==> src/rtl/frame_dispatch.sv <==
// frame_dispatch: collects one frame of N = 2^s samples into a frame buffer,
// launches the FFT with a single-cycle pulse, then waits for end_fft (bounded
// by a timeout) before starting the next frame or going idle.
// Optional feature: define DROP_COUNT_EN to add the drop_cnt output, a
// saturating count of samples dropped while the FFT is launching or running.
// ADDR_WIDTH is expected to be in the range 3..15 so that it fits fft_size_sel.
module frame_dispatch #(
  parameter int ADDR_WIDTH  = 12,
  parameter int CORE_LAT    = 4,
  parameter int TIMEOUT_CYC = 65535
) (
  input  logic                  clk,
  input  logic                  rst_n,
  input  logic                  enable,
  input  logic [3:0]            fft_size_sel,
  input  logic                  sample_valid,
  output logic                  wr_ena,
  output logic [ADDR_WIDTH-1:0] wr_addr,
  output logic                  ena_fft,
  output logic [ADDR_WIDTH-1:0] max_point_fft,
  output logic [15:0]           max_point_fft_core,
  output logic [3:0]            stage_number,
  input  logic                  end_fft,
  output logic                  busy,
  output logic                  overflow,
  output logic                  timeout_err,
`ifdef DROP_COUNT_EN
  output logic [15:0]           drop_cnt,
`endif
  output logic [15:0]           frame_cnt
);

  typedef enum logic [1:0] {IDLE, FILL, LAUNCH, BUSY} state_t;

  localparam logic [3:0]            MAX_SEL   = 4'(ADDR_WIDTH);
  localparam logic [ADDR_WIDTH-1:0] RST_MAXP  = ADDR_WIDTH'(7);
  localparam logic [15:0]           RST_CORE  = 16'(3 + CORE_LAT);
  localparam logic [15:0]           WAIT_LAST = 16'(TIMEOUT_CYC - 1);

  state_t                state_q;
  logic [ADDR_WIDTH-1:0] count_q;
  logic [15:0]           wait_q;
  logic                  wr_ena_q;
  logic [ADDR_WIDTH-1:0] wr_addr_q;
  logic                  ena_fft_q;
  logic                  busy_q;
  logic                  overflow_q;
  logic                  timeout_err_q;
  logic [15:0]           frame_cnt_q;
  logic [3:0]            stage_q;
  logic [ADDR_WIDTH-1:0] max_point_q;
  logic [15:0]           core_q;

  // Clamped size and the configuration it implies, loaded on each FILL entry
  logic [3:0]            sel_d;
  logic [ADDR_WIDTH-1:0] max_point_d;
  logic [15:0]           core_d;
  logic                  idle_to_fill;
  logic                  dropping;
  logic                  done;

  // Derive the clamped frame configuration and shared event strobes
  always_comb begin
    sel_d = fft_size_sel;
    if (fft_size_sel < 4'd3) begin
      sel_d = 4'd3;
    end else if (fft_size_sel > MAX_SEL) begin
      sel_d = MAX_SEL;
    end
    max_point_d  = ADDR_WIDTH'((32'd1 << sel_d) - 32'd1);
    core_d       = 16'((32'd1 << (sel_d - 4'd1)) - 32'd1 + 32'(CORE_LAT));
    idle_to_fill = (state_q == IDLE) && enable;
    dropping     = ((state_q == LAUNCH) || (state_q == BUSY)) && sample_valid;
    // end_fft wins over a simultaneous timeout, so it counts as a clean finish
    done         = (state_q == BUSY) && (end_fft || (wait_q == WAIT_LAST));
  end

  // Main control FSM with all outputs registered
  always_ff @(posedge clk or negedge rst_n) begin
    if (!rst_n) begin
      state_q       <= IDLE;
      count_q       <= '0;
      wait_q        <= '0;
      wr_ena_q      <= 1'b0;
      wr_addr_q     <= '0;
      ena_fft_q     <= 1'b0;
      busy_q        <= 1'b0;
      overflow_q    <= 1'b0;
      timeout_err_q <= 1'b0;
      frame_cnt_q   <= '0;
      stage_q       <= 4'd3;
      max_point_q   <= RST_MAXP;
      core_q        <= RST_CORE;
    end else begin
      wr_ena_q  <= 1'b0;
      ena_fft_q <= 1'b0;
      if (dropping) begin
        overflow_q <= 1'b1;
      end
      case (state_q)
        IDLE: begin
          // Samples arriving while idle are silently ignored
          if (enable) begin
            state_q       <= FILL;
            count_q       <= '0;
            overflow_q    <= 1'b0;
            timeout_err_q <= 1'b0;
            stage_q       <= sel_d;
            max_point_q   <= max_point_d;
            core_q        <= core_d;
          end
        end
        FILL: begin
          if (!enable) begin
            // Abandon the partial frame; the next entry restarts at address 0
            state_q <= IDLE;
          end else if (sample_valid) begin
            wr_ena_q  <= 1'b1;
            wr_addr_q <= count_q;
            if (count_q == max_point_q) begin
              state_q     <= LAUNCH;
              ena_fft_q   <= 1'b1;
              busy_q      <= 1'b1;
              frame_cnt_q <= frame_cnt_q + 16'd1;
            end else begin
              count_q <= count_q + 1'b1;
            end
          end
        end
        LAUNCH: begin
          state_q <= BUSY;
          wait_q  <= '0;
        end
        BUSY: begin
          wait_q <= wait_q + 16'd1;
          if (done) begin
            busy_q <= 1'b0;
            if (!end_fft) begin
              timeout_err_q <= 1'b1;
            end
            if (enable) begin
              state_q     <= FILL;
              count_q     <= '0;
              stage_q     <= sel_d;
              max_point_q <= max_point_d;
              core_q      <= core_d;
            end else begin
              state_q <= IDLE;
            end
          end
        end
        default: state_q <= IDLE;
      endcase
    end
  end

`ifdef DROP_COUNT_EN
  logic [15:0] drop_q;

  // Saturating dropped-sample counter, cleared together with overflow
  always_ff @(posedge clk or negedge rst_n) begin
    if (!rst_n) begin
      drop_q <= '0;
    end else if (idle_to_fill) begin
      drop_q <= '0;
    end else if (dropping && (drop_q != 16'hFFFF)) begin
      drop_q <= drop_q + 16'd1;
    end
  end

  assign drop_cnt = drop_q;
`endif

  assign wr_ena             = wr_ena_q;
  assign wr_addr            = wr_addr_q;
  assign ena_fft            = ena_fft_q;
  assign busy               = busy_q;
  assign overflow           = overflow_q;
  assign timeout_err        = timeout_err_q;
  assign frame_cnt          = frame_cnt_q;
  assign stage_number       = stage_q;
  assign max_point_fft      = max_point_q;
  assign max_point_fft_core = core_q;

endmodule
==> config.mk <==
export PLATFORM = ihp-sg13g2
export DESIGN_NAME = frame_dispatch
export DESIGN_NICKNAME = d
export VERILOG_FILES = /design/src/rtl/frame_dispatch.sv
export SDC_FILE = /design/constraint.sdc
export NUM_CORES = 1
export LEC_CHECK = 0
export ABC_CLOCK_PERIOD_IN_PS = 4000
export BUFFER_PORTS_ARGS = -buffer_cell sg13g2_buf_2
export CORE_ASPECT_RATIO = 0.7
export CORE_MARGIN = 18
export CORE_UTILIZATION = 60
export CTS_CLUSTER_SIZE = 4
export DETAILED_ROUTE_END_ITERATION = 8
export PLACE_DENSITY = 0.86
export RECOVER_POWER = 25
export SYNTH_ARGS = -nofsm -noshare
export SYNTH_HDL_FRONTEND = slang
export SYNTH_SLANG_ARGS = --single-unit
==> constraint.sdc <==
create_clock -name clk -period 4 [get_ports clk]
set_input_delay 0.6 -clock clk [delete_from_list [all_inputs] [get_ports clk]]
set_output_delay 0.6 -clock clk [all_outputs]
set_load 0.005 [all_outputs]
Word level (Yosys, flattened, before mapping)
Index checks and enable logic that the tools add are counted.

$add $sub $neg: 7. Order comparisons: 2. Equal/unequal tests: 14. Shift-type cells: 2. Mux-type cells: 44. Reductions and logical operators: 16.

Operators with widths (number): $mux W12 (7); $pmux W16 S2 (2); $pmux W12 S3 (1); $add A16 B1 Y16 const B (2); $mux W16 (2); $pmux W12 S2 (1); $mux W1 (18); $add A16 B3 Y16 const B (1); $eq A16 B16 Y1 const B (1); $mux W4 (4); $shl A1 B4 Y16 const A (1); $sub A16 B1 Y16 const B (1); $ne A2 B2 Y1 const B (7); $add A12 B1 Y12 const B (1); $eq A12 B12 Y1 (1); $reduce_and A4 Y1 (3); $shl A1 B4 Y12 const A (1); $sub A12 B1 Y12 const B (1); $mux W2 (5); $reduce_and A5 Y1 (2); $pmux W2 S4 (1); $pmux W4 S2 (1); $ne A3 B3 Y1 const B (2); $reduce_bool A2 Y1 (3); 12 further kinds (16).

Register bits: 95. Word-level logic and storage cells: 98.

Longest topological paths before layout
Gate-level depths: netlist of run 1.

Depth after elaboration: 10. Mapped depth: 8.

Least setup slack after synthesis of run 1
Ideal clock, no wire load.

Path kind: input to register. From: input enable. To: register frame_cnt_q[15] (netlist: frame_cnt[15]). Data arrival time: 1535 ps. Required time: 3877 ps. Setup slack: 2342 ps. Stages: 8. Path buffers: 3. Cells stage by stage: buf_2 -> nand3b_1 -> buf_1 -> or4_1 -> or4_1 -> buf_4 -> nor3_2 -> xor2_1.

Word-level cells in the longest chain between the ends: 1.

RTL lines: start, declared (line 14) `input logic enable,`; $reduce_and A4 Y1 (no line); end signal, assigned (line 124) `frame_cnt_q <= frame_cnt_q + 16'd1;`; end, declared (line 49) `logic [15:0] frame_cnt_q;`.

Every way passes these cells. A chain may end at the register's enable or synchronous reset.

Worst setup path in the final report of run 1
From: register wait_q[8]. To: register core_q[8] (netlist: max_point_fft_core[8]).

Word-level cells in the longest chain between the ends: 5.

RTL lines: start, declared (line 42) `logic [15:0] wait_q;`; start signal, assigned (line 135) `wait_q <= wait_q + 16'd1;`; $eq A16 B16 Y1 (line 75) `done = (state_q == BUSY) && (end_fft || (wait_q == WAIT_LAST));`; $logic_or A1 B1 Y1 (line 75); $logic_and A1 B1 Y1 (line 75); $ne A2 B2 Y1 (no line); $reduce_and A2 Y1 (no line); end signal, assigned (line 110) `core_q <= core_d;`; end signal, assigned (line 146) `core_q <= core_d;`; end, declared (line 52) `logic [15:0] core_q;`.

Every way passes these cells.

==> flow_summary_export.csv, run 1 <==
group,metric,value,unit
yosys,yosys_warnings,1,
outcome,status,"finished with violations",
sta,max_freq,469.9,MHz
floorplan,die_h,133.9,um
sta,clock_skew,16.00,ps
worst_hold_path,hp-class,"reg -> reg",
finish,area_growth_syn_to_layout,14.32,%
routing,antenna_left,0,
yosys,yosysUniqueCellTypes,34,
sta,worst_slew_pin_slew,385.3,ps
finish,n_antenna_cell,0,
setup_path,worst-path-max-fanout,8,
clock_network,cts.sinks,84,
grt,antenna_found_initial,0,
yosys,synth_most_common_cell,"dfrbpq_1",
sta,finalCritPeriodShare,53.20,%
place,postPlaceCellArea,8597,sq um
grt,grt_pass1_wl,24290,um
clock_network,h-tree-depth,4,
yosys,ys.flop_type,"dfrbpq_1",
setup_path,crit_path_top_delay_cell,"nor4_1",
place,dp_hpwl,11350,um
clock_network,cts_tree,"built",
floorplan,die-area,23560,sq um
setup_path,start_kind,"register",
pwr,total_power,0.002535,W
outcome,failed_checks,"fanout limit",
sta,rsz0062_at_grt,"no",
pwr,powerDensity,269.8,nW/um^2
yosys,ys_seq_elements,84,
place,gp_congestion,0.5414,
setup_path,critPathTopFamily,"simple AND/OR/NAND/NOR gates",
sta,drv_fanout,1,
grt,grt_max_degree,17,
yosys,avgSynthCellArea,17.38,sq um
setup_path,end_kind,"register",
run,drv_cap,0,
setup_path,critPathKind,"reg -> reg",
setup_path,cpPeakStageDelay,360,ps
clock_network,root_buffer,"buf_8",
finish,drive_gt1_share,15.51,%
place,io_buffers,64,
yosys,netlist.area_leader.share,50.06,%
sta,finalWorstSetupSlack,1872,ps
setup_path,critPathBufInv,3,
routing,post-route-drc-count,0,
yosys,synth_common_cells,"dfrbpq_1 (84), o21ai_1 (37), mux2_1 (35)",
yosys,ys_seq_area_share,50.06,%
routing,drt_wl_total,15140,um
floorplan,fp-row-count,25,
setup_path,critPathMostFrequentCell,"buf_1",
yosys,yosysTopAreaCell,"dfrbpq_1",
sta,final-hold-violation-count,0,
finish,nets,560,
clock_network,cts_setup_buffers,0,
clock_network,cts_resized,0,
routing,firstDrtPassIters,4,
setup_path,worst_ep_arrival_time,2300,ps
sta,tns,0,ps
floorplan,die_w,175.9,um
setup_path,crit_chain,"nand3_1, nor4_1, a22oi_1, nand2b_2, buf_1, buf_1, buf_1, mux2_1",
yosys,syn-cell-area,8221,sq um
pwr,ir_worst_vdd,2659,uV
finish,instances_no_fill,561,
floorplan,initial_core_util,62.50,%
place,place_inst,532,
routing,routedWlPerCell,26.99,um
clock_network,clkSlewWorstSetupHoldPaths,30,ps
sta,setup_viol,0,
finish,fillers,592,
clock_network,insertion_delay,300,ps
sta,max_slew_margin,84.64,%
routing,via_count,3598,
sta,fin_crit,2128,ps
grt,grt_pass1_vias,3725,
finish,fin_area,9399,sq um
yosys,synthCells,473,
clock_network,numCtsBuffers,17,
floorplan,io_pins,74,
clock_network,hold_buffers,0,
setup_path,cp.required,4170,ps
clock_network,cts_buffer_depth,2,
yosys,synth_area_leaders,"dfrbpq_1 (50%), mux2_1 (7.7%), o21ai_1 (4.1%), xnor2_1 (3.5%), nand2_1 (3.0%)",
grt,grt_usage,8.984,%
place,pre_cts_slack,1905,ps
routing,vias_per_cell,6.414,
grt,grt_overflow,0,
floorplan,fp.coreArea,13150,sq um
pwr,leakagePower,298.4,nW
floorplan,tap_cells,0,
routing,first_iter_violations,211,
sta,finalMaxSlewViolations,0,
## power by group
part	internal (W)	switching [W]
logic	0.000139	0.000141
clock network	0.000607	0.000269
registers	0.00130	0.0000804
total	0.00205	0.000490
## layout by cell type (no fill, tap or decap), types with 5 or more instances in the layout
cell,Yosys,routed
nor2_1,29,29
nor3_1,9,9
buf_2,10,63
nand3_1,20,20
buf_16,0,16
nor4_1,12,13
and4_1,8,8
a22oi_1,19,19
xor2_1,5,5
nand2b_1,12,12
a21o_1,7,7
tiehi,1,5
a21oi_1,9,9
and2_1,13,13
o21ai_1,37,37
mux2_1,35,35
inv_1,28,40
buf_1,29,40
or4_1,5,5
nand4_1,11,11
nand2_1,34,34
xnor2_1,20,20
dfrbpq_1,84,84
## routing by layer
metal   wire length [um]  track usage, %  vias to the layer above
Metal1                 -               -                     1838
Metal2              7711           22.43                     1632
Metal3              6795           14.47                      121
Metal4               558         0.03935                        7
Metal5                73               0                        -
## flip-flops by register name, summed over array words and instances (netlist names), 2 cells and up
signal / count
count_q: 12
frame_cnt: 16
max_point_fft: 7
max_point_fft_core: 10
stage_number: 4
state_q: 2
wait_q: 16
wr_addr: 12
## worst register-to-register path, stage delays in order, from the launching register on
cell      delay [ps]
dfrbpq_1         230
nand3_1          240
nor4_1           360
a22oi_1          270
nand2b_2         210
buf_1            150
buf_1            170
buf_1            200
mux2_1           180
## cell families (layout without fill, tap and decap cells)
group | after synthesis | in the layout | share of synthesized area, %
and+or+nand+nor | 176 | 176 | 20.55
DFF | 84 | 84 | 50.06
buffers and inverters | 79 | 160 | 8.409
AOI/OAI and AO/OA | 72 | 72 | 8.666
muxes | 35 | 35 | 7.725
xor gates and xnor gates | 25 | 25 | 4.414
other | 2 | 9 | 0.1766
## stage by stage
stage | util [%] | hold slack (ps)
after global placement | 65.35 | 272.2
final | 71.45 | 279.9
after global routing | 71.45 | 299.4
after detailed placement | 65.35 | 271.8
after floorplan | - | 263.5
after CTS | 71.54 | 279.0
## cell type report
type / count / area [sq um] / area share [%]
repair buffers: 103 / 861.8 / 9.170
inverters: 28 / 152.4 / 1.622
multi-input cells: 308 / 3389 / 36.06
clock buffers: 17 / 749.3 / 7.973
tie cells: 9 / 65.32 / 0.6950
flip-flops and latches: 84 / 4115 / 43.78
clock inverters: 12 / 65.32 / 0.6950
## final timing paths
kind,from,to,slack [ps],cells past startpoint
max in group asynchronous,rst_n,wait_q[13],2620,4
min in group asynchronous,rst_n,frame_cnt[15],630,1
max,wait_q[8],max_point_fft_core[8],1870,8
min reg2reg,frame_cnt[15],frame_cnt[15],280,1
max reg2reg,wait_q[8],max_point_fft_core[8],1870,8
min,frame_cnt[15],frame_cnt[15],280,1
No activity file was read; power rests on OpenSTA's default activity.
==> run 2: changes to the inputs <==
--- a/config.mk
+++ b/config.mk
@@ -5,14 +5,14 @@
 export SDC_FILE = /design/constraint.sdc
 export NUM_CORES = 1
 export LEC_CHECK = 0
-export ABC_CLOCK_PERIOD_IN_PS = 4000
+export ABC_CLOCK_PERIOD_IN_PS = 2200
 export BUFFER_PORTS_ARGS = -buffer_cell sg13g2_buf_2
 export CORE_ASPECT_RATIO = 0.7
 export CORE_MARGIN = 18
-export CORE_UTILIZATION = 60
+export CORE_UTILIZATION = 57
 export CTS_CLUSTER_SIZE = 4
 export DETAILED_ROUTE_END_ITERATION = 8
-export PLACE_DENSITY = 0.86
+export PLACE_DENSITY = 0.82
 export RECOVER_POWER = 25
 export SYNTH_ARGS = -nofsm -noshare
 export SYNTH_HDL_FRONTEND = slang
==> constraint.sdc (replaced) <==
create_clock -name clk -period 2.2 [get_ports clk]
set_input_delay 0.33 -clock clk [delete_from_list [all_inputs] [get_ports clk]]
set_output_delay 0.33 -clock clk [all_outputs]
set_load 0.005 [all_outputs]
==> flow_summary_export.csv, run 2 (same netlist as run 1, synthesis figures left out) <==
group,metric,value,unit
routing,drt_wl_total,14800,um
grt,grt_usage,8.656,%
clock_network,root_buffer,"buf_8",
clock_network,cts_tree,"built",
setup_path,start_kind,"register",
outcome,status,"finished with violations",
routing,routedWlPerCell,26.24,um
routing,vias_per_cell,6.385,
sta,final-hold-violation-count,0,
sta,clock_skew,8.510,ps
finish,fin_util,67.09,%
setup_path,cp.required,2380,ps
sta,max_freq,593.0,MHz
sta,fin_worst_hold_slack,255.6,ps
clock_network,insertion_delay,300,ps
sta,finalMaxSlewViolations,0,
clock_network,cts.sinks,84,
finish,fillers,647,
floorplan,die-area,24500,sq um
sta,fin_crit,1686,ps
sta,max_slew_margin,84.22,%
finish,n_antenna_cell,0,
clock_network,h-tree-depth,4,
sta,rsz0062_at_grt,"no",
finish,layout_commonest_cell,"dfrbpq_1",
floorplan,initial_core_util,58.48,%
grt,grt_pass1_vias,3700,
grt,antenna_found_initial,0,
outcome,failed_checks,"fanout limit",
place,dp_hpwl,11330,um
routing,firstDrtPassIters,4,
pwr,powerDensity,489.8,nW/um^2
grt,grt_pass1_wl,23980,um
sta,setup_viol,0,
finish,instances_no_fill,564,
sta,finalWorstSetupSlack,513.7,ps
floorplan,tap_cells,0,
place,io_buffers,64,
clock_network,cts_resized,0,
clock_network,hold_buffers,0,
pwr,p_comb_share,11.1,%
pwr,netSwitchingFraction,19.46,%
floorplan,io_pins,74,
finish,area_growth_syn_to_layout,14.72,%
clock_network,numCtsBuffers,17,
routing,post-route-drc-count,0,
sta,finalCritPeriodShare,76.65,%
pwr,ir_worst_vdd,5379,uV
routing,antenna_left,0,
setup_path,worst-path-max-fanout,8,
worst_hold_path,hp-class,"in -> reg",
floorplan,die_w,179.5,um
floorplan,fp.coreArea,14060,sq um
grt,grt_max_degree,17,
pwr,seqPwrFrac,54.2,%
sta,worst_slew_pin_slew,395.7,ps
sta,tns,0,ps
setup_path,end_kind,"register",
place,gp_congestion,0.5225,
clock_network,cts_setup_buffers,0,
setup_path,critPathKind,"reg -> reg",
pwr,p_sw,0.0008990,W
setup_path,worst_ep_arrival_time,1870,ps
routing,first_iter_violations,239,
finish,final_cell_mix,"dfrbpq_1 (84), buf_2 (63), buf_1 (43)",
pwr,intPower,0.003720,W
run,drv_cap,0,
place,place_inst,535,
finish,nets,563,
floorplan,fp-row-count,26,
floorplan,die_h,136.5,um
place,pre_cts_slack,536.7,ps
clock_network,cts_buffer_depth,2,
sta,drv_fanout,1,
pwr,clkPwrFrac,34.7,%
pwr,leakagePower,353.5,nW
routing,via_count,3601,
grt,grt_overflow,0,
finish,drive_gt1_share,15.60,%
clock_network,clkSlewWorstSetupHoldPaths,30,ps
run 2: power groups by stage:
stage | Clock, W | Combinational, W | Sequential (W)
2_1_floorplan | 0 | 0.000420 | 0.00246
6_report | 0.00160 | 0.000513 | 0.00250
3_3_place_gp | 0 | 0.000492 | 0.00252
4_1_cts | 0.00163 | 0.000518 | 0.00251
3_5_place_dp | 0 | 0.000510 | 0.00253
5_1_grt | 0.00169 | 0.000572 | 0.00253
run 2: per-stage QoR:
| stage | cell area (sq um) | power (W) |
|---|---|---|
| 2_1_floorplan | 8272 | 0.002876 |
| 3_3_place_gp | 8620 | 0.003012 |
| 3_5_place_dp | 8620 | 0.003036 |
| 4_1_cts | 9435 | 0.004654 |
| 5_1_grt | 9431 | 0.004793 |
| 6_report | 9431 | 0.004619 |
run 2: metal layers:
| layer | track usage, % | wire [um] |
|---|---|---|
| Metal2 | 21.17 | 7296 |
| Metal5 | 0 | 0 |
| Metal3 | 14.18 | 6872 |
| Metal4 | 0.1134 | 630 |
run 2: path summary, 6_finish.rpt:
check	startpoint	end	slack (ps)	depth (start not counted)
max in group asynchronous	rst_n	max_point_fft_core[11]	1290	4
max	wait_q[9]	stage_number[0]	510	6
min reg2reg	frame_cnt[15]	frame_cnt[15]	280	1
max reg2reg	wait_q[9]	stage_number[0]	510	6
min in group asynchronous	rst_n	wr_addr[0]	420	2
min	fft_size_sel[2]	stage_number[2]	260	2
run 2: layout make-up:
| type | instances | area [sq um] | share of cell area (%) |
|---|---|---|---|
| sequential | 84 | 4115 | 43.63 |
| tie | 9 | 65.32 | 0.6926 |
| timing repair buffer | 106 | 883.6 | 9.369 |
| inverter | 28 | 152.4 | 1.616 |
| clock inverter | 12 | 65.32 | 0.6926 |
| clock buffer | 17 | 749.3 | 7.945 |
| multi-input combinational | 308 | 3400 | 36.05 |
run 2: worst max-delay path: stages, from the launching register on:
cell	delay (ps)
dfrbpq_1	220
nand3_1	230
nor4_2	250
a22oi_1	230
nand2b_2	240
buf_1	220
mux2_1	180
==> run 3: changes to the inputs <==
--- a/config.mk
+++ b/config.mk
@@ -5,7 +5,7 @@
 export SDC_FILE = /design/constraint.sdc
 export NUM_CORES = 1
 export LEC_CHECK = 0
-export ABC_CLOCK_PERIOD_IN_PS = 2200
+export ABC_CLOCK_PERIOD_IN_PS = 1600
 export BUFFER_PORTS_ARGS = -buffer_cell sg13g2_buf_2
 export CORE_ASPECT_RATIO = 0.7
 export CORE_MARGIN = 18
==> constraint.sdc (replaced) <==
create_clock -name clk -period 1.6 [get_ports clk]
set_input_delay 0.24 -clock clk [delete_from_list [all_inputs] [get_ports clk]]
set_output_delay 0.24 -clock clk [all_outputs]
set_load 0.005 [all_outputs]
==> flow_summary_export.csv, run 3 (same netlist as run 1, synthesis figures left out) <==
group,metric,value,unit
sta,fin_crit,1491,ps
floorplan,io_pins,74,
setup_path,worst_ep_arrival_time,1650,ps
clock_network,cts_tree,"built",
sta,setup_viol,0,
setup_path,ff2ff_setup_slack,110,ps
pwr,total_power,0.006393,W
pwr,leakagePower,343.3,nW
floorplan,tap_cells,0,
grt,grt_overflow,0,
finish,n_antenna_cell,0,
finish,fin_util,68.13,%
clock_network,numCtsBuffers,17,
setup_path,crit_path_top_delay_cell,"or4_1",
place,dp_hpwl,11970,um
routing,routedWlPerCell,27.18,um
outcome,failed_checks,"fanout limit",
routing,routedLengthmetal2,8004,um
setup_path,crit_chain,"nand3b_1, or4_1, or4_1, buf_1, nor3_2, xor2_1",
routing,first_iter_violations,298,
place,io_buffers,64,
sta,worst_slew_pin_slew,343.4,ps
clock_network,h-tree-depth,4,
outcome,status,"finished with violations",
sta,drv_fanout,1,
clock_network,cts_setup_buffers,0,
grt,antenna_found_initial,0,
place,gp_congestion,0.5119,
clock_network,hold_buffers,0,
setup_path,critPathMostFrequentCell,"or4_1",
setup_path,r2r_start,"state_q[0]",
finish,multiInputGateArea,3400,sq um
grt,grt_pass1_vias,3899,
routing,via_count,3734,
routing,drt_wl_total,15820,um
finish,regArea,4115,sq um
grt,grt_usage,9.030,%
floorplan,fp-row-count,26,
place,postPlaceCellArea,8764,sq um
routing,antenna_left,0,
setup_path,start_kind,"register",
grt,grt_max_degree,17,
finish,fillers,658,
finish,nets,581,
worst_hold_path,hp-class,"in -> reg",
clock_network,insertion_delay,290,ps
routing,firstDrtPassIters,4,
setup_path,critPathKind,"reg -> reg",
sta,tns,0,ps
run,drv_cap,0,
clock_network,clkSlewWorstSetupHoldPaths,30,ps
routing,route.metal4.wl,561,um
finish,fin_area,9578,sq um
routing,wl_metal3,7184,um
pwr,ir_worst_vdd,11650,uV
setup_path,end_kind,"register",
finish,layout_commonest_cell,"dfrbpq_1",
floorplan,fp.coreArea,14060,sq um
routing,vias_per_cell,6.416,
worst_hold_path,hp-start,"fft_size_sel[2]",
clock_network,cts.sinks,84,
finish,area_growth_syn_to_layout,16.51,%
sta,finalMaxSlewViolations,0,
sta,max_slew_margin,86.30,%
floorplan,die_w,179.5,um
sta,clock_skew,6.409,ps
sta,rsz0062_at_grt,"no",
sta,final-hold-violation-count,0,
floorplan,die_h,136.5,um
setup_path,cpPeakStageDelay,300,ps
setup_path,worst-path-max-fanout,7,
floorplan,die-area,24500,sq um
grt,grt_pass1_wl,25210,um
clock_network,root_buffer,"buf_8",
floorplan,initial_core_util,58.48,%
clock_network,cts_buffer_depth,2,
finish,final_cell_mix,"dfrbpq_1 (84), buf_2 (64), buf_1 (58)",
setup_path,cp.required,1760,ps
pwr,powerDensity,667.5,nW/um^2
sta,finalCritPeriodShare,93.20,%
finish,drive_gt1_share,15.64,%
setup_path,startpoint,"state_q[0]",
clock_network,cts_resized,0,
sta,max_freq,670.6,MHz
routing,post-route-drc-count,0,
## run 3: changes by cell type in the layout (fill, tap and decap cells not counted), sizes merged
cell	previous run	this run
buf	123	141
## run 3: final cells by class
type	instances	share of cell area, %
flip-flops and latches	84	42.96
multi-input cells	308	35.50
repair buffers	124	10.76
clock buffers	17	7.823
inverters	28	1.591
clock inverters	12	0.6819
tie cells	9	0.6819
## run 3: stage by stage
step,worst slack [ps],hold WS [ps],std cells
6_report,108.9,180.5,582
5_1_grt,2.941,164.8,582
4_1_cts,79.26,155.4,581
3_5_place_dp,84.10,276.3,552
3_3_place_gp,195.0,268.3,551
2_1_floorplan,301.6,263.5,480
## run 3: final timing paths
| path | endpoint | depth (start not counted) |
|---|---|---|
| max | frame_cnt[7] | 6 |
| min | stage_number[2] | 2 |
| max reg2reg | frame_cnt[7] | 6 |
| min reg2reg | frame_cnt[15] | 1 |
| max in group asynchronous | max_point_fft[5] | 4 |
| min in group asynchronous | frame_cnt[10] | 1 |
## run 3: critical path: cells and delay by family (launching register included)
family,cells,cell delay (ps)
flip-flops,1,250
AND/OR/NAND/NOR,4,790
XOR/XNOR,1,140
buffers and inverters,1,170
## run 3: metal layers
metal | track usage [%] | share of wire (%) | up-vias
Metal5 | 0 | 0.43 | -
Metal4 | 0.1323 | 3.5 | 6
Metal3 | 14.70 | 45 | 112
Metal2 | 22.19 | 51 | 1733
Metal1 | - | - | 1883
## run 3: report_power, final
| group | switching (W) | total (W) | internal [W] |
|---|---|---|---|
| clock | 0.000675 | 0.00219 | 0.00152 |
| sequential | 0.000163 | 0.00341 | 0.00325 |
| combinational | 0.000415 | 0.000790 | 0.000375 |
| total | 0.00125 | 0.00639 | 0.00514 |
